File: src/rtl/key_debouncer_pkg.sv
// Shared types and 50 MHz board defaults for the key debouncer.
package key_debouncer_pkg;

  typedef enum logic [1:0] {IDLE, PRESS_WAIT, HELD, RELEASE_WAIT} state_t;

  localparam int DEBOUNCE_CYCLES_DEFAULT = 1_000_000;
  localparam int HOLD_CYCLES_DEFAULT     = 25_000_000;
  localparam int REPEAT_CYCLES_DEFAULT   = 5_000_000;

  // The debounced level is high in both states that follow an accepted press.
  function automatic logic is_down(state_t s);
    return (s == HELD) || (s == RELEASE_WAIT);
  endfunction

endpackage

File: src/rtl/sync_ff.sv
// Multi-stage flop chain that brings an asynchronous board input into the i_clk domain.
module sync_ff #(
  parameter int   SYNC_STAGES = 2,
  parameter logic RESET_VAL   = 1'b0
) (
  input  logic i_clk,
  input  logic i_rst,
  input  logic i_d,
  output logic o_q
);

  logic [SYNC_STAGES-1:0] stage_reg;

  always_ff @(posedge i_clk) begin
    if (i_rst) begin
      stage_reg <= {SYNC_STAGES{RESET_VAL}};
    end else begin
      stage_reg <= {stage_reg[SYNC_STAGES-2:0], i_d};
    end
  end

  assign o_q = stage_reg[SYNC_STAGES-1];

endmodule

File: src/rtl/key_debouncer.sv
// Debounces one raw push-key into a clean level plus press/release pulses.
// Define KEY_DEBOUNCER_AUTOREPEAT_EN to add hold-to-repeat press pulses.
module key_debouncer
  import key_debouncer_pkg::*;
#(
  parameter int SYNC_STAGES     = 2,
  parameter int DEBOUNCE_CYCLES = DEBOUNCE_CYCLES_DEFAULT,
  parameter int KEY_ACTIVE_LOW  = 1,
  parameter int HOLD_CYCLES     = HOLD_CYCLES_DEFAULT,
  parameter int REPEAT_CYCLES   = REPEAT_CYCLES_DEFAULT
) (
  input  logic i_clk,
  input  logic i_rst,
  input  logic i_key,
  output logic o_level,
  output logic o_pressed,
  output logic o_released
);

  localparam int             CNT_W        = $clog2(DEBOUNCE_CYCLES);
  localparam logic [CNT_W-1:0] CNT_LAST   = CNT_W'(DEBOUNCE_CYCLES - 1);
  localparam logic [CNT_W-1:0] CNT_ONE    = CNT_W'(1);
  localparam logic           RAW_RELEASED = (KEY_ACTIVE_LOW != 0);

  if (SYNC_STAGES < 2 || SYNC_STAGES > 4 || DEBOUNCE_CYCLES < 2 ||
      KEY_ACTIVE_LOW < 0 || KEY_ACTIVE_LOW > 1 || HOLD_CYCLES < 1 ||
      REPEAT_CYCLES < 1 || REPEAT_CYCLES > HOLD_CYCLES) begin : g_bad_params
    $error("key_debouncer: illegal parameter combination");
  end

  logic             key_sync;
  logic             key_n;
  state_t           state_reg, state_next;
  logic [CNT_W-1:0] cnt_reg, cnt_next;
  logic             level_reg, pressed_reg, released_reg;
  logic             repeat_hit;

  sync_ff #(
    .SYNC_STAGES(SYNC_STAGES),
    .RESET_VAL  (RAW_RELEASED)
  ) u_sync (
    .i_clk(i_clk),
    .i_rst(i_rst),
    .i_d  (i_key),
    .o_q  (key_sync)
  );

  assign key_n = key_sync ^ RAW_RELEASED;

  always_comb begin
    state_next = state_reg;
    cnt_next   = cnt_reg;
    case (state_reg)
      IDLE: begin
        if (key_n) begin
          state_next = PRESS_WAIT;
          cnt_next   = CNT_ONE;
        end
      end
      PRESS_WAIT: begin
        if (!key_n) begin
          state_next = IDLE;
          cnt_next   = '0;
        end else if (cnt_reg == CNT_LAST) begin
          state_next = HELD;
          cnt_next   = '0;
        end else begin
          cnt_next = cnt_reg + CNT_ONE;
        end
      end
      HELD: begin
        if (!key_n) begin
          state_next = RELEASE_WAIT;
          cnt_next   = CNT_ONE;
        end
      end
      RELEASE_WAIT: begin
        if (key_n) begin
          state_next = HELD;
          cnt_next   = '0;
        end else if (cnt_reg == CNT_LAST) begin
          state_next = IDLE;
          cnt_next   = '0;
        end else begin
          cnt_next = cnt_reg + CNT_ONE;
        end
      end
      default: begin
        state_next = IDLE;
        cnt_next   = '0;
      end
    endcase
  end

`ifdef KEY_DEBOUNCER_AUTOREPEAT_EN
  localparam int RCNT_W = $clog2(HOLD_CYCLES + 1);

  logic [RCNT_W-1:0] rcnt_reg, rcnt_next, rcnt_target;
  logic              repeating_reg, repeating_next;

  // First target is the hold delay, then the repeat period; any exit from HELD restarts.
  always_comb begin
    rcnt_target    = repeating_reg ? RCNT_W'(REPEAT_CYCLES) : RCNT_W'(HOLD_CYCLES);
    repeat_hit     = 1'b0;
    rcnt_next      = '0;
    repeating_next = 1'b0;
    if (state_reg == HELD) begin
      repeating_next = repeating_reg;
      if (rcnt_reg == rcnt_target) begin
        repeat_hit     = 1'b1;
        rcnt_next      = RCNT_W'(1);
        repeating_next = 1'b1;
      end else begin
        rcnt_next = rcnt_reg + RCNT_W'(1);
      end
    end
  end

  always_ff @(posedge i_clk) begin
    if (i_rst) begin
      rcnt_reg      <= '0;
      repeating_reg <= 1'b0;
    end else begin
      rcnt_reg      <= rcnt_next;
      repeating_reg <= repeating_next;
    end
  end
`else
  assign repeat_hit = 1'b0;
`endif

  // Outputs follow the state register by one cycle, so edges are detected against level_reg.
  always_ff @(posedge i_clk) begin
    if (i_rst) begin
      state_reg    <= IDLE;
      cnt_reg      <= '0;
      level_reg    <= 1'b0;
      pressed_reg  <= 1'b0;
      released_reg <= 1'b0;
    end else begin
      state_reg    <= state_next;
      cnt_reg      <= cnt_next;
      level_reg    <= is_down(state_reg);
      pressed_reg  <= ((state_reg == HELD) && !level_reg) || repeat_hit;
      released_reg <= (state_reg == IDLE) && level_reg;
    end
  end

  assign o_level    = level_reg;
  assign o_pressed  = pressed_reg;
  assign o_released = released_reg;

endmodule

File: config.mk
export PLATFORM = ihp-sg13g2
export DESIGN_NAME = key_debouncer
export DESIGN_NICKNAME = d
export VERILOG_FILES = /design/src/rtl/key_debouncer_pkg.sv /design/src/rtl/sync_ff.sv /design/src/rtl/key_debouncer.sv
export SDC_FILE = /design/constraint.sdc
export NUM_CORES = 1
export LEC_CHECK = 0
export BUFFER_PORTS_ARGS = -buffer_cell sg13g2_buf_2
export CELL_PAD_IN_SITES_DETAIL_PLACEMENT = 2
export CELL_PAD_IN_SITES_GLOBAL_PLACEMENT = 2
export CORE_AREA = 20 20 122 95
export DETAILED_ROUTE_END_ITERATION = 7
export DIE_AREA = 0 0 142 115
export HOLD_SLACK_MARGIN = 0.02
export PLACE_DENSITY_LB_ADDON = 0.1
export SETUP_SLACK_MARGIN = 0.05
export SYNTH_ARGS = -nofsm -noshare
export SYNTH_HDL_FRONTEND = slang
export SYNTH_SLANG_ARGS = --single-unit
File: constraint.sdc
create_clock -name i_clk -period 2.5 [get_ports i_clk]
set_input_delay 0.125 -clock i_clk [delete_from_list [all_inputs] [get_ports i_clk]]
set_output_delay 0.125 -clock i_clk [all_outputs]
set_load 0.005 [all_outputs]
==> results of run 1 <==
-- layer usage --
metal | vias to the layer above | share of wire | global-route usage
Metal2 | 663 | 0.54 | 0.131
Metal1 | 757 | - | -
Metal4 | 0 | 0.010 | 0
Metal3 | 16 | 0.45 | 0.0815
Metal5 | - | 0 | 0
-- power breakdown --
part           internal (mW)  switching (mW)
Sequential             0.583         0.00271
Combinational        0.00970          0.0251
Clock                 0.0754          0.0961
Total                  0.668           0.124
-- final timing paths --
check	cells past startpoint	slack, ps	to	from
setup / recovery	8	760	cnt_reg[19]$_SDFFE_PP0P_	cnt_reg[0]$_SDFFE_PP0P_
hold / removal	2	90	u_sync.stage_reg[0]$_SDFF_PP1_	i_key
setup reg to reg	8	760	cnt_reg[19]$_SDFFE_PP0P_	cnt_reg[0]$_SDFFE_PP0P_
hold reg to reg	1	280	o_pressed$_SDFF_PP0_	o_level$_SDFF_PP0_
-- cells in the mapped netlist (all sizes together) --
| cell | count | area [um2] |
|---|---|---|
| o21ai | 10 | 90.7 |
| nand4 | 20 | 218 |
| and3 | 1 | 12.7 |
| a21oi | 14 | 127 |
| a22oi | 4 | 43.4 |
| nand3 | 13 | 118 |
| nand3b | 3 | 38.1 |
| xnor2 | 2 | 29.0 |
| and4 | 2 | 29.0 |
| buf | 14 | 105 |
| nand2 | 13 | 94.3 |
| nor2b | 4 | 36.3 |
| mux2 | 1 | 18.1 |
| inv | 13 | 70.8 |
| tiehi | 1 | 7.26 |
| nor4 | 8 | 98.0 |
| dfrbpq | 27 | 1320 |
| nor3 | 15 | 136 |
| and2 | 2 | 18.1 |
| nand2b | 2 | 18.1 |
| nor2 | 19 | 138 |
| or2 | 3 | 27.2 |
| a21o | 1 | 12.7 |
-- stage by stage --
step                       util  area (um2)  hold slack [ps]  instances  setup slack (ps)
after CTS                 0.429        3140             83.5        232               776
final                     0.429        3140             88.9        232               755
after floorplan               -        3000              230        218              1250
after global placement    0.419        3060              264        226               901
after detailed placement  0.419        3060              269        226               792
after global routing      0.429        3140             81.7        232               538
-- kinds of logic (layout without fill, tap and decap cells) --
family | count (synthesis) | after routing | synth area share
buffers and inverters | 27 | 41 | 0.0627
XOR/XNOR | 2 | 2 | 0.0103
AO/OA/AOI/OAI | 29 | 29 | 0.0975
multiplexers | 1 | 1 | 0.00646
AND/OR/NAND/NOR | 105 | 105 | 0.350
other | 1 | 27 | 0.00258
flip-flops | 27 | 27 | 0.471
-- final cells by class --
cell class / instances / area (um2)
tie: 27 / 196
timing repair buffer: 22 / 169
multi-input combinational: 137 / 1300
sequential: 27 / 1320
inverter: 13 / 70.8
clock inverter: 1 / 5.44
fill: 516 / 4170
clock buffer: 5 / 72.6
==> impl_results.html, run 1 <==
<table>
<tr><th>Metric</th><th>Value</th></tr>
<tr><th colspan="2">Clock tree</th></tr>
<tr><td>Gates resized, CTS repair</td><td>0</td></tr>
<tr><td>CTS root buffer</td><td>sg13g2_buf_4</td></tr>
<tr><td>CTS sink count</td><td>27</td></tr>
<tr><td>Skew-Pair Late Insertion Delay</td><td>approximately 200 ps</td></tr>
<tr><td>CTS tree</td><td>built</td></tr>
<tr><td>Clk slew on worst S/H paths</td><td>~50 ps</td></tr>
<tr><td>Number of buffers between clock root and the deepest sink</td><td>2</td></tr>
<tr><td>Number of buffers inserted during clock tree synthesis</td><td>5</td></tr>
<tr><td>Post-CTS Setup Bufs</td><td>0</td></tr>
<tr><td>Htree depth</td><td>2</td></tr>
<tr><td>Number of buffers added to fix hold violations after cts</td><td>0</td></tr>
<tr><th colspan="2">STA</th></tr>
<tr><td>Normalized max-slew margin</td><td>0.848</td></tr>
<tr><td>Setup violation total in the final timing report</td><td>0</td></tr>
<tr><td>Final clock period utilization by the worst path</td><td>0.698</td></tr>
<tr><td>Setup repair after global routing missed its margin</td><td>no</td></tr>
<tr><td>Final Critical Period</td><td>roughly 1700 ps</td></tr>
<tr><td>Setup total negative slack</td><td>0 ps</td></tr>
<tr><td>Clock skew after layout</td><td>approximately 5.4 ps</td></tr>
<tr><td>Fmax</td><td>between 500 and 600 MHz</td></tr>
<tr><td>Pin slew with the least headroom to its limit</td><td>roughly 380 ps</td></tr>
<tr><td>Endpoints failing hold</td><td>0</td></tr>
<tr><td>Number of max-fanout violations in the final report</td><td>0</td></tr>
<tr><td>Final max-slew violation count</td><td>0</td></tr>
<tr><th colspan="2">Power and ir drop</th></tr>
<tr><td>Worst vdd ir</td><td>between 1 and 1.5 mV</td></tr>
<tr><td>Ratio of total power to cell area</td><td>around 250 mW/mm2</td></tr>
<tr><td>Static Leakage</td><td>about 260 nW</td></tr>
<tr><td>Total power</td><td>a little under 800 uW</td></tr>
<tr><th colspan="2">Route</th></tr>
<tr><td>DRC marker count from the first detailed-route iteration</td><td>87</td></tr>
<tr><td>Wire length on Metal4</td><td>~58 um</td></tr>
<tr><td>Average detailed-routed wire length per instance</td><td>between 20 and 25 um</td></tr>
<tr><td>Routed length on Metal2</td><td>around 3100 um</td></tr>
<tr><td>Via Count</td><td>approximately 1400</td></tr>
<tr><td>Post-route DRC violation count</td><td>0</td></tr>
<tr><td>Total Routed Length</td><td>between 5000 and 6000 um</td></tr>
<tr><td>Average vias per placed instance</td><td>roughly 6.2</td></tr>
<tr><td>Antenna violation net count after detailed routing</td><td>0</td></tr>
<tr><td>Length of routed Metal3 wiring</td><td>2600 um</td></tr>
<tr><td>Total iterations of the first detailed-routing run</td><td>4</td></tr>
<tr><th colspan="2">Flow run</th></tr>
<tr><td>Max_cap viols</td><td>0</td></tr>
<tr><th colspan="2">Setup path</th></tr>
<tr><td>Critical Path RT</td><td>2570 ps</td></tr>
<tr><td>Cell chain of the critical path</td><td>nand4_1 -&gt; buf_1 -&gt; nor3_1 -&gt; nand4_1 -&gt; buf_1 -&gt; buf_1 -&gt; nand3_1 -&gt; nand4_1</td></tr>
<tr><td>Crit path largest cell delay</td><td>270 ps</td></tr>
<tr><td>Critical Path Sink Type</td><td>flop</td></tr>
<tr><td>Crit-path slowest cell</td><td>sg13g2_nand4_1</td></tr>
<tr><td>Family with the most delay on the worst path</td><td>simple AND/OR/NAND/NOR gates</td></tr>
<tr><td>Worst endpoint data arrival time</td><td>1820 ps</td></tr>
<tr><td>Critical-path maximum fanout</td><td>8</td></tr>
<tr><td>Setup CP Type</td><td>reg2reg</td></tr>
<tr><td>Number of buffers and inverters on the critical path</td><td>3</td></tr>
<tr><td>Startpoint type of the worst setup path</td><td>flop</td></tr>
<tr><th colspan="2">Synthesis</th></tr>
<tr><td>Post-synthesis sequential area ratio</td><td>0.471</td></tr>
<tr><td>Count of cell types in the netlist</td><td>25</td></tr>
<tr><td>Synthesized instance count</td><td>about 190</td></tr>
<tr><td>Synthesis-stage register bit count</td><td>27</td></tr>
<tr><td>Total standard cell area after synthesis</td><td>around 0.0028 mm2</td></tr>
<tr><td>Mean Syn Cell Area</td><td>around 15 um2</td></tr>
<tr><td>Warnings from Yosys</td><td>1</td></tr>
<tr><th colspan="2">Floorplanning</th></tr>
<tr><td>Initial standard-cell utilization of the core</td><td>0.384</td></tr>
<tr><td>Top-level port count</td><td>6</td></tr>
<tr><td>Std-Cell Core Area</td><td>~0.0073 mm2</td></tr>
<tr><td>Horizontal die dimension</td><td>about 140 um</td></tr>
<tr><td>Overall die area</td><td>~0.016 mm2</td></tr>
<tr><td>Placement row count</td><td>19</td></tr>
<tr><td>Tap cell instance count</td><td>0</td></tr>
<tr><td>Die Height</td><td>around 120 um</td></tr>
<tr><th colspan="2">Min path</th></tr>
<tr><td>Hold WC Path Type</td><td>in2reg</td></tr>
<tr><th colspan="2">Final layout</th></tr>
<tr><td># nets final</td><td>236</td></tr>
<tr><td>Synth-to-layout area growth</td><td>11.8%</td></tr>
<tr><td>Top library cells by usage in the layout, fill and taps aside</td><td>sg13g2_dfrbpq_1 (27), sg13g2_tiehi (27), sg13g2_nand4_1 (20)</td></tr>
<tr><td>Antenna Diode Count</td><td>0</td></tr>
<tr><td>Fraction of layout cells with a size suffix above 1</td><td>0.0474</td></tr>
<tr><td>Largest register FFs</td><td>20</td></tr>
<tr><th colspan="2">GRT</th></tr>
<tr><td>Congestion Overflow GR</td><td>0</td></tr>
<tr><td>Via count of the first global-routing pass</td><td>roughly 1500</td></tr>
<tr><td>Largest net degree at the start of global routing</td><td>9</td></tr>
<tr><td>Antenna violations before repair</td><td>0</td></tr>
<tr><td>Wire length of the first global-routing pass</td><td>between 9000 and 10000 um</td></tr>
<tr><td>All-Layer GR Usage</td><td>0.0514</td></tr>
<tr><th colspan="2">Placed design</th></tr>
<tr><td>Final estimated routing congestion in global placement</td><td>between 0.4 and 0.5</td></tr>
<tr><td>Half-perimeter wire length after placement</td><td>roughly 4600 um</td></tr>
<tr><td>Count of buffers inserted at the top-level ports</td><td>5</td></tr>
<tr><th colspan="2">Outcome</th></tr>
<tr><td>Result of the run</td><td>complete, no violations</td></tr>
</table>
(Power assumes the default switching activity.)
==> run 2: changes to the inputs <==
==> constraint.sdc (replaced) <==
create_clock -name i_clk -period 1.7 [get_ports i_clk]
set_input_delay 0.085 -clock i_clk [delete_from_list [all_inputs] [get_ports i_clk]]
set_output_delay 0.085 -clock i_clk [all_outputs]
set_load 0.005 [all_outputs]
==> impl_results.html, run 2 (synthesis gave the netlist of run 1 again) <==
<table>
<tr><th>Metric</th><th>Value</th></tr>
<tr><th colspan="2">GRT</th></tr>
<tr><td>All-Layer GR Usage</td><td>0.0552 (was 0.0514)</td></tr>
<tr><td>Wire length of the first global-routing pass</td><td>10100 um (was 9520 um)</td></tr>
<tr><td>Antenna violations before repair</td><td>0 (unchanged)</td></tr>
<tr><td>Via count of the first global-routing pass</td><td>1632 (was 1536)</td></tr>
<tr><td>Largest net degree at the start of global routing</td><td>9 (unchanged)</td></tr>
<tr><td>Congestion Overflow GR</td><td>0 (unchanged)</td></tr>
<tr><th colspan="2">Placed design</th></tr>
<tr><td>Half-perimeter wire length after placement</td><td>4620 um (was 4560 um)</td></tr>
<tr><td>Final estimated routing congestion in global placement</td><td>0.453 (unchanged)</td></tr>
<tr><td>Number of placed instances with taps included</td><td>230 (was 226)</td></tr>
<tr><td>Placed standard-cell area</td><td>0.00310 mm2 (was 0.00306 mm2)</td></tr>
<tr><td>Count of buffers inserted at the top-level ports</td><td>5 (unchanged)</td></tr>
<tr><th colspan="2">Clock tree</th></tr>
<tr><td>Number of buffers between clock root and the deepest sink</td><td>2 (unchanged)</td></tr>
<tr><td>CTS sink count</td><td>27 (unchanged)</td></tr>
<tr><td>Number of buffers inserted during clock tree synthesis</td><td>5 (unchanged)</td></tr>
<tr><td>Clk slew on worst S/H paths</td><td>50 ps (about the same)</td></tr>
<tr><td>CTS root buffer</td><td>sg13g2_buf_4 (unchanged)</td></tr>
<tr><td>Htree depth</td><td>2 (unchanged)</td></tr>
<tr><td>Gates resized, CTS repair</td><td>0 (unchanged)</td></tr>
<tr><td>Number of buffers added to fix hold violations after cts</td><td>0 (unchanged)</td></tr>
<tr><td>CTS tree</td><td>built (unchanged)</td></tr>
<tr><td>Skew-Pair Late Insertion Delay</td><td>200 ps (about the same)</td></tr>
<tr><td>Post-CTS Setup Bufs</td><td>0 (unchanged)</td></tr>
<tr><th colspan="2">STA</th></tr>
<tr><td>Pin slew with the least headroom to its limit</td><td>366 ps (was 382 ps)</td></tr>
<tr><td>Final clock period utilization by the worst path</td><td>0.883 (was 0.698)</td></tr>
<tr><td>Clock skew after layout</td><td>3.81 ps (was 5.42 ps)</td></tr>
<tr><td>Normalized max-slew margin</td><td>0.854 (was 0.848)</td></tr>
<tr><td>Final Critical Period</td><td>1500 ps (was 1740 ps)</td></tr>
<tr><td>Number of max-fanout violations in the final report</td><td>0 (unchanged)</td></tr>
<tr><td>Setup total negative slack</td><td>0 ps (unchanged)</td></tr>
<tr><td>Fmax</td><td>666 MHz (was 573 MHz)</td></tr>
<tr><td>Setup repair after global routing missed its margin</td><td>no (unchanged)</td></tr>
<tr><td>Final max-slew violation count</td><td>0 (unchanged)</td></tr>
<tr><td>Setup violation total in the final timing report</td><td>0 (unchanged)</td></tr>
<tr><td>Endpoints failing hold</td><td>0 (unchanged)</td></tr>
<tr><th colspan="2">Route</th></tr>
<tr><td>Total Routed Length</td><td>6050 um (was 5790 um)</td></tr>
<tr><td>Antenna violation net count after detailed routing</td><td>0 (unchanged)</td></tr>
<tr><td>Post-route DRC violation count</td><td>0 (unchanged)</td></tr>
<tr><td>Total iterations of the first detailed-routing run</td><td>4 (unchanged)</td></tr>
<tr><td>Via Count</td><td>1447 (was 1436)</td></tr>
<tr><td>Average detailed-routed wire length per instance</td><td>25.6 um (was 25.0 um)</td></tr>
<tr><td>DRC marker count from the first detailed-route iteration</td><td>40 (was 87)</td></tr>
<tr><td>Average vias per placed instance</td><td>6.13 (was 6.19)</td></tr>
<tr><th colspan="2">Outcome</th></tr>
<tr><td>Result of the run</td><td>complete, no violations (unchanged)</td></tr>
<tr><th colspan="2">Floorplanning</th></tr>
<tr><td>Die Height</td><td>115 um (unchanged)</td></tr>
<tr><td>Top-level port count</td><td>6 (unchanged)</td></tr>
<tr><td>Std-Cell Core Area</td><td>0.00731 mm2 (unchanged)</td></tr>
<tr><td>Horizontal die dimension</td><td>142 um (unchanged)</td></tr>
<tr><td>Initial standard-cell utilization of the core</td><td>0.384 (unchanged)</td></tr>
<tr><td>Placement row count</td><td>19 (unchanged)</td></tr>
<tr><td>Overall die area</td><td>0.0163 mm2 (unchanged)</td></tr>
<tr><td>Tap cell instance count</td><td>0 (unchanged)</td></tr>
<tr><th colspan="2">Final layout</th></tr>
<tr><td>Fraction of layout cells with a size suffix above 1</td><td>0.0593 (was 0.0474)</td></tr>
<tr><td># nets final</td><td>240 (was 236)</td></tr>
<tr><td>Top library cells by usage in the layout, fill and taps aside</td><td>sg13g2_dfrbpq_1 (27), sg13g2_tiehi (27), sg13g2_nand4_1 (20), sg13g2_buf_1 (20), sg13g2_nor2_1 (19) (was sg13g2_dfrbpq_1 (27), sg13g2_tiehi (27), sg13g2_nand4_1 (20))</td></tr>
<tr><td>Antenna Diode Count</td><td>0 (unchanged)</td></tr>
<tr><td>Design Area, Final</td><td>0.00319 mm2 (was 0.00314 mm2)</td></tr>
<tr><td>Largest register FFs</td><td>20 (unchanged)</td></tr>
<tr><td>Synth-to-layout area growth</td><td>13.7% (was 11.8%)</td></tr>
<tr><td>Final non-filler cell total</td><td>236 (was 232)</td></tr>
<tr><th colspan="2">Setup path</th></tr>
<tr><td>Setup CP Type</td><td>reg2reg (unchanged)</td></tr>
<tr><td>Critical Path Sink Type</td><td>flop (unchanged)</td></tr>
<tr><td>Cell chain of the critical path</td><td>nand4_1 -&gt; nor4_2 -&gt; and4_1 -&gt; nand4_1 -&gt; nand4_1 (was nand4_1 -&gt; buf_1 -&gt; nor3_1 -&gt; nand4_1 -&gt; buf_1 -&gt; buf_1 -&gt; nand3_1 -&gt; nand4_1)</td></tr>
<tr><td>Critical-path maximum fanout</td><td>8 (unchanged)</td></tr>
<tr><td>Startpoint type of the worst setup path</td><td>flop (unchanged)</td></tr>
<tr><td>Reg-to-reg setup timing slack</td><td>200 ps (was 760 ps)</td></tr>
<tr><td>Crit-path slowest cell</td><td>sg13g2_nor4_2 (was sg13g2_nand4_1)</td></tr>
<tr><td>Worst endpoint data arrival time</td><td>1580 ps (was 1820 ps)</td></tr>
<tr><td>Crit path largest cell delay</td><td>390 ps (was 270 ps)</td></tr>
<tr><td>Critical Path RT</td><td>1780 ps (was 2570 ps)</td></tr>
<tr><td>Cell mode on critical path</td><td>sg13g2_nand4_1</td></tr>
<tr><th colspan="2">Power and ir drop</th></tr>
<tr><td>Total power</td><td>1.16 mW (was 792 uW)</td></tr>
<tr><td>Static Leakage</td><td>257 nW (was 259 nW)</td></tr>
<tr><td>Worst vdd ir</td><td>3.26 mV (was 1.37 mV)</td></tr>
<tr><td>Ratio of total power to cell area</td><td>364 mW/mm2 (was 252 mW/mm2)</td></tr>
<tr><th colspan="2">Min path</th></tr>
<tr><td>Hold WC Path Type</td><td>in2reg (unchanged)</td></tr>
<tr><th colspan="2">Flow run</th></tr>
<tr><td>Max_cap viols</td><td>0 (unchanged)</td></tr>
</table>
run 2: changes by cell type in the layout (fill, tap and decap cells not counted), sizes merged:
cell	before	now
buf	27	31
run 2: worst max-delay path: cells and delay by family, from the launching register on:
family	cells	cell delay (ps)
DFF	1	250
and+or+nand+nor	5	1130
run 2: worst paths after layout:
kind	cells past startpoint	from	endpoint
worst min register to register	1	o_level$_SDFF_PP0_	o_pressed$_SDFF_PP0_
worst max-delay path	5	cnt_reg[0]$_SDFFE_PP0P_	cnt_reg[19]$_SDFFE_PP0P_
worst min-delay path	2	i_key	u_sync.stage_reg[0]$_SDFF_PP1_
worst max register to register	5	cnt_reg[0]$_SDFFE_PP0P_	cnt_reg[19]$_SDFFE_PP0P_
run 2: report_power, final:
group,switching [mW],total [mW],internal [mW]
logic,0.0385,0.0536,0.0152
clock network,0.137,0.248,0.111
registers,0.00400,0.862,0.858
total,0.179,1.16,0.984
run 2: per-layer routing:
metal | GRT usage | wire [um]
Metal2 | 0.145 | 3310
Metal4 | 0 | 102
Metal3 | 0.0845 | 2630
Metal5 | 0 | 0
run 2: cell type report:
cell class / instances / area [um2]
multi-input combinational: 137 / 1320
sequential: 27 / 1320
clock inverter: 1 / 5.44
clock buffer: 5 / 72.6
fill: 507 / 4120
inverter: 13 / 70.8
timing repair buffer: 26 / 205
tie: 27 / 196
run 2: through the flow:
stage | utilization | setup slack [ps] | hold WS, ps
final | 0.437 | 199 | 50.6
after global routing | 0.437 | 55.4 | 38.8
after CTS | 0.434 | 122 | 44.2
after detailed placement | 0.424 | 128 | 253
after global placement | 0.424 | 159 | 251
after floorplan | - | 453 | 190
==> run 3: changes to the inputs <==
--- a/config.mk
+++ b/config.mk
@@ -8,9 +8,10 @@
 export BUFFER_PORTS_ARGS = -buffer_cell sg13g2_buf_2
 export CELL_PAD_IN_SITES_DETAIL_PLACEMENT = 2
 export CELL_PAD_IN_SITES_GLOBAL_PLACEMENT = 2
-export CORE_AREA = 20 20 122 95
+export CORE_AREA = 20 20 101 123
+export CTS_CLUSTER_SIZE = 7
 export DETAILED_ROUTE_END_ITERATION = 7
-export DIE_AREA = 0 0 142 115
+export DIE_AREA = 0 0 121 143
 export HOLD_SLACK_MARGIN = 0.02
 export PLACE_DENSITY_LB_ADDON = 0.1
 export SETUP_SLACK_MARGIN = 0.05
==> constraint.sdc (replaced) <==
create_clock -name i_clk -period 1.3 [get_ports i_clk]
set_input_delay 0.065 -clock i_clk [delete_from_list [all_inputs] [get_ports i_clk]]
set_output_delay 0.065 -clock i_clk [all_outputs]
set_load 0.005 [all_outputs]
==> impl_results.html, run 3 (synthesis gave the netlist of run 1 again) <==
<table>
<tr><th>Metric</th><th>Value</th></tr>
<tr><th colspan="2">Outcome</th></tr>
<tr><td>Result of the run</td><td>complete, no violations (unchanged)</td></tr>
<tr><th colspan="2">Final layout</th></tr>
<tr><td>End-of-flow core utilization</td><td>0.441 (was 0.437)</td></tr>
<tr><td># nets final</td><td>269 (was 240)</td></tr>
<tr><td>Design Area, Final</td><td>0.00350 mm2 (was 0.00319 mm2)</td></tr>
<tr><td>Fraction of layout cells with a size suffix above 1</td><td>0.155 (was 0.0593)</td></tr>
<tr><td>Antenna Diode Count</td><td>0 (unchanged)</td></tr>
<tr><td>Largest register FFs</td><td>20 (unchanged)</td></tr>
<tr><td>Fillers</td><td>557 (was 507)</td></tr>
<tr><td>Synth-to-layout area growth</td><td>24.5% (was 13.7%)</td></tr>
<tr><td>Top library cells by usage in the layout, fill and taps aside</td><td>sg13g2_buf_1 (33), sg13g2_tiehi (27), sg13g2_dfrbpq_1 (24) (was sg13g2_dfrbpq_1 (27), sg13g2_tiehi (27), sg13g2_nand4_1 (20), sg13g2_buf_1 (20), sg13g2_nor2_1 (19))</td></tr>
<tr><td>Most common cell after layout, fill and taps aside</td><td>sg13g2_buf_1</td></tr>
<tr><th colspan="2">Placed design</th></tr>
<tr><td>Placed standard-cell area</td><td>0.00323 mm2 (was 0.00310 mm2)</td></tr>
<tr><td>Half-perimeter wire length after placement</td><td>4840 um (was 4620 um)</td></tr>
<tr><td>Final estimated routing congestion in global placement</td><td>0.453 (unchanged)</td></tr>
<tr><td>Count of buffers inserted at the top-level ports</td><td>5 (unchanged)</td></tr>
<tr><th colspan="2">Floorplanning</th></tr>
<tr><td>Overall die area</td><td>0.0173 mm2 (was 0.0163 mm2)</td></tr>
<tr><td>Die Height</td><td>143 um (was 115 um)</td></tr>
<tr><td>Top-level port count</td><td>6 (unchanged)</td></tr>
<tr><td>Std-Cell Core Area</td><td>0.00793 mm2 (was 0.00731 mm2)</td></tr>
<tr><td>Placement row count</td><td>26 (was 19)</td></tr>
<tr><td>Initial standard-cell utilization of the core</td><td>0.354 (was 0.384)</td></tr>
<tr><td>Tap cell instance count</td><td>0 (unchanged)</td></tr>
<tr><td>Horizontal die dimension</td><td>121 um (was 142 um)</td></tr>
<tr><th colspan="2">Min path</th></tr>
<tr><td>Hold WC Path Type</td><td>in2reg (unchanged)</td></tr>
<tr><th colspan="2">STA</th></tr>
<tr><td>Final clock period utilization by the worst path</td><td>0.948 (was 0.883)</td></tr>
<tr><td>Pin slew with the least headroom to its limit</td><td>181 ps (was 366 ps)</td></tr>
<tr><td>Setup repair after global routing missed its margin</td><td>yes (was no)</td></tr>
<tr><td>Number of max-fanout violations in the final report</td><td>0 (unchanged)</td></tr>
<tr><td>Clock skew after layout</td><td>7.56 ps (was 3.81 ps)</td></tr>
<tr><td>Final Critical Period</td><td>1230 ps (was 1500 ps)</td></tr>
<tr><td>Normalized max-slew margin</td><td>0.928 (was 0.854)</td></tr>
<tr><td>Setup total negative slack</td><td>0 ps (unchanged)</td></tr>
<tr><td>Fmax</td><td>812 MHz (was 666 MHz)</td></tr>
<tr><td>Endpoints failing hold</td><td>0 (unchanged)</td></tr>
<tr><td>Setup violation total in the final timing report</td><td>0 (unchanged)</td></tr>
<tr><td>Final max-slew violation count</td><td>0 (unchanged)</td></tr>
<tr><th colspan="2">Route</th></tr>
<tr><td>Antenna violation net count after detailed routing</td><td>0 (unchanged)</td></tr>
<tr><td>Average vias per placed instance</td><td>5.92 (was 6.13)</td></tr>
<tr><td>Total Routed Length</td><td>6500 um (was 6050 um)</td></tr>
<tr><td>Total iterations of the first detailed-routing run</td><td>4 (unchanged)</td></tr>
<tr><td>DRC marker count from the first detailed-route iteration</td><td>85 (was 40)</td></tr>
<tr><td>Via Count</td><td>1570 (was 1447)</td></tr>
<tr><td>Post-route DRC violation count</td><td>0 (unchanged)</td></tr>
<tr><td>Average detailed-routed wire length per instance</td><td>24.5 um (was 25.6 um)</td></tr>
<tr><th colspan="2">Setup path</th></tr>
<tr><td>Cell chain of the critical path</td><td>nand4_1 -&gt; buf_2 -&gt; nor4_2 -&gt; buf_2 -&gt; and4_1 -&gt; nand4_1 -&gt; nand4_1 (was nand4_1 -&gt; nor4_2 -&gt; and4_1 -&gt; nand4_1 -&gt; nand4_1)</td></tr>
<tr><td>Critical Path RT</td><td>1380 ps (was 1780 ps)</td></tr>
<tr><td>Crit path largest cell delay</td><td>210 ps (was 390 ps)</td></tr>
<tr><td>Cell mode on critical path</td><td>sg13g2_nand4_1 (unchanged)</td></tr>
<tr><td>Critical-path maximum fanout</td><td>8 (unchanged)</td></tr>
<tr><td>Number of buffers and inverters on the critical path</td><td>2 (was 0)</td></tr>
<tr><td>Critical Path Sink Type</td><td>flop (unchanged)</td></tr>
<tr><td>Family with the most delay on the worst path</td><td>simple AND/OR/NAND/NOR gates (unchanged)</td></tr>
<tr><td>Startpoint type of the worst setup path</td><td>flop (unchanged)</td></tr>
<tr><td>Setup CP Type</td><td>reg2reg (unchanged)</td></tr>
<tr><td>Reg-to-reg setup timing slack</td><td>70 ps (was 200 ps)</td></tr>
<tr><td>Crit-path slowest cell</td><td>sg13g2_dfrbpq_2 (was sg13g2_nor4_2)</td></tr>
<tr><td>Worst endpoint data arrival time</td><td>1310 ps (was 1580 ps)</td></tr>
<tr><th colspan="2">GRT</th></tr>
<tr><td>Antenna violations before repair</td><td>0 (unchanged)</td></tr>
<tr><td>Congestion Overflow GR</td><td>0 (unchanged)</td></tr>
<tr><td>Wire length of the first global-routing pass</td><td>10200 um (was 10100 um)</td></tr>
<tr><td>Via count of the first global-routing pass</td><td>1619 (was 1632)</td></tr>
<tr><td>All-Layer GR Usage</td><td>0.0523 (was 0.0552)</td></tr>
<tr><td>Largest net degree at the start of global routing</td><td>9 (unchanged)</td></tr>
<tr><th colspan="2">Power and ir drop</th></tr>
<tr><td>Relative contribution of the clock network to total power</td><td>0.217 (was 0.213)</td></tr>
<tr><td>Sequential power share</td><td>0.731 (was 0.741)</td></tr>
<tr><td>Switching portion of total power</td><td>0.160 (was 0.154)</td></tr>
<tr><td>Ratio of total power to cell area</td><td>440 mW/mm2 (was 364 mW/mm2)</td></tr>
<tr><td>Logic pwr share</td><td>0.052 (was 0.046)</td></tr>
<tr><td>Net Sw Power</td><td>246 uW (was 179 uW)</td></tr>
<tr><td>P_int</td><td>1.29 mW (was 984 uW)</td></tr>
<tr><td>Worst vdd ir</td><td>4.53 mV (was 3.26 mV)</td></tr>
<tr><td>Static Leakage</td><td>279 nW (was 257 nW)</td></tr>
<tr><th colspan="2">Clock tree</th></tr>
<tr><td>Htree depth</td><td>2 (unchanged)</td></tr>
<tr><td>Number of buffers inserted during clock tree synthesis</td><td>5 (unchanged)</td></tr>
<tr><td>CTS sink count</td><td>27 (unchanged)</td></tr>
<tr><td>CTS root buffer</td><td>sg13g2_buf_4 (unchanged)</td></tr>
<tr><td>CTS tree</td><td>built (unchanged)</td></tr>
<tr><td>Skew-Pair Late Insertion Delay</td><td>200 ps (about the same)</td></tr>
<tr><td>Number of buffers between clock root and the deepest sink</td><td>2 (unchanged)</td></tr>
<tr><td>Clk slew on worst S/H paths</td><td>60 ps (was 50 ps)</td></tr>
<tr><th colspan="2">Flow run</th></tr>
<tr><td>Max_cap viols</td><td>0 (unchanged)</td></tr>
</table>
[run 3: cell count changes in the layout (fill, tap and decap cells not counted), moves of 3 or more]
| cell | previous run | this run |
|---|---|---|
| sg13g2_dfrbpq_2 | 0 | 3 |
| sg13g2_a21oi_2 | 0 | 3 |
| sg13g2_a21oi_1 | 14 | 11 |
| sg13g2_buf_2 | 5 | 19 |
| sg13g2_buf_1 | 20 | 33 |
| sg13g2_dfrbpq_1 | 27 | 24 |
[run 3: final timing paths]
check | startpoint | depth (start not counted) | to
setup reg to reg | cnt_reg[3]$_SDFFE_PP0P_ | 7 | cnt_reg[19]$_SDFFE_PP0P_
hold reg to reg | o_level$_SDFF_PP0_ | 1 | o_pressed$_SDFF_PP0_
hold / removal | i_key | 2 | u_sync.stage_reg[0]$_SDFF_PP1_
setup / recovery | cnt_reg[3]$_SDFFE_PP0P_ | 7 | cnt_reg[19]$_SDFFE_PP0P_
[run 3: area by class of cell]
class,count,area (um2),area share
clock buffer,5,72.6,0.0207
tie,27,196,0.0560
clock inverter,1,5.44,0.00156
inverter,13,70.8,0.0202
timing repair buffer,55,464,0.133
multi-input combinational,137,1360,0.389
sequential,27,1330,0.380
[run 3: metrics by stage]
stage	power (mW)	instances	hold slack, ps	setup WS, ps
global route	1.59	265	21.3	-30.4
CTS	1.55	256	25.0	39.5
detailed placement	1.22	246	234	-26.3
finish	1.54	265	31.4	67.8
floorplan	1.19	218	170	52.8
global placement	1.21	246	232	48.4
[run 3: power groups by stage]
stage                     combinational, mW  clock [mW]  sequential [mW]
after global routing                 0.0911       0.379             1.12
after global placement               0.0713           0             1.14
after floorplan                      0.0479           0             1.14
after detailed placement             0.0756           0             1.14
after CTS                            0.0758       0.350             1.12
final                                0.0803       0.334             1.13
[run 3: timing repair]
action | in CTS | in global routing
gates resized for setup | 5 | 20
pin swaps | 4 | 13
setup buffers | 4 | 9
hold buffers | 0 | 0
setup endpoints to repair | 8 | 18
[run 3: metal layers]
metal   wire length (um)  up-vias  track usage
Metal2              4030      732        0.147
Metal1                 -      826            -
Metal5                 0        -            0
Metal4                39        0            0
Metal3              2430       12       0.0719
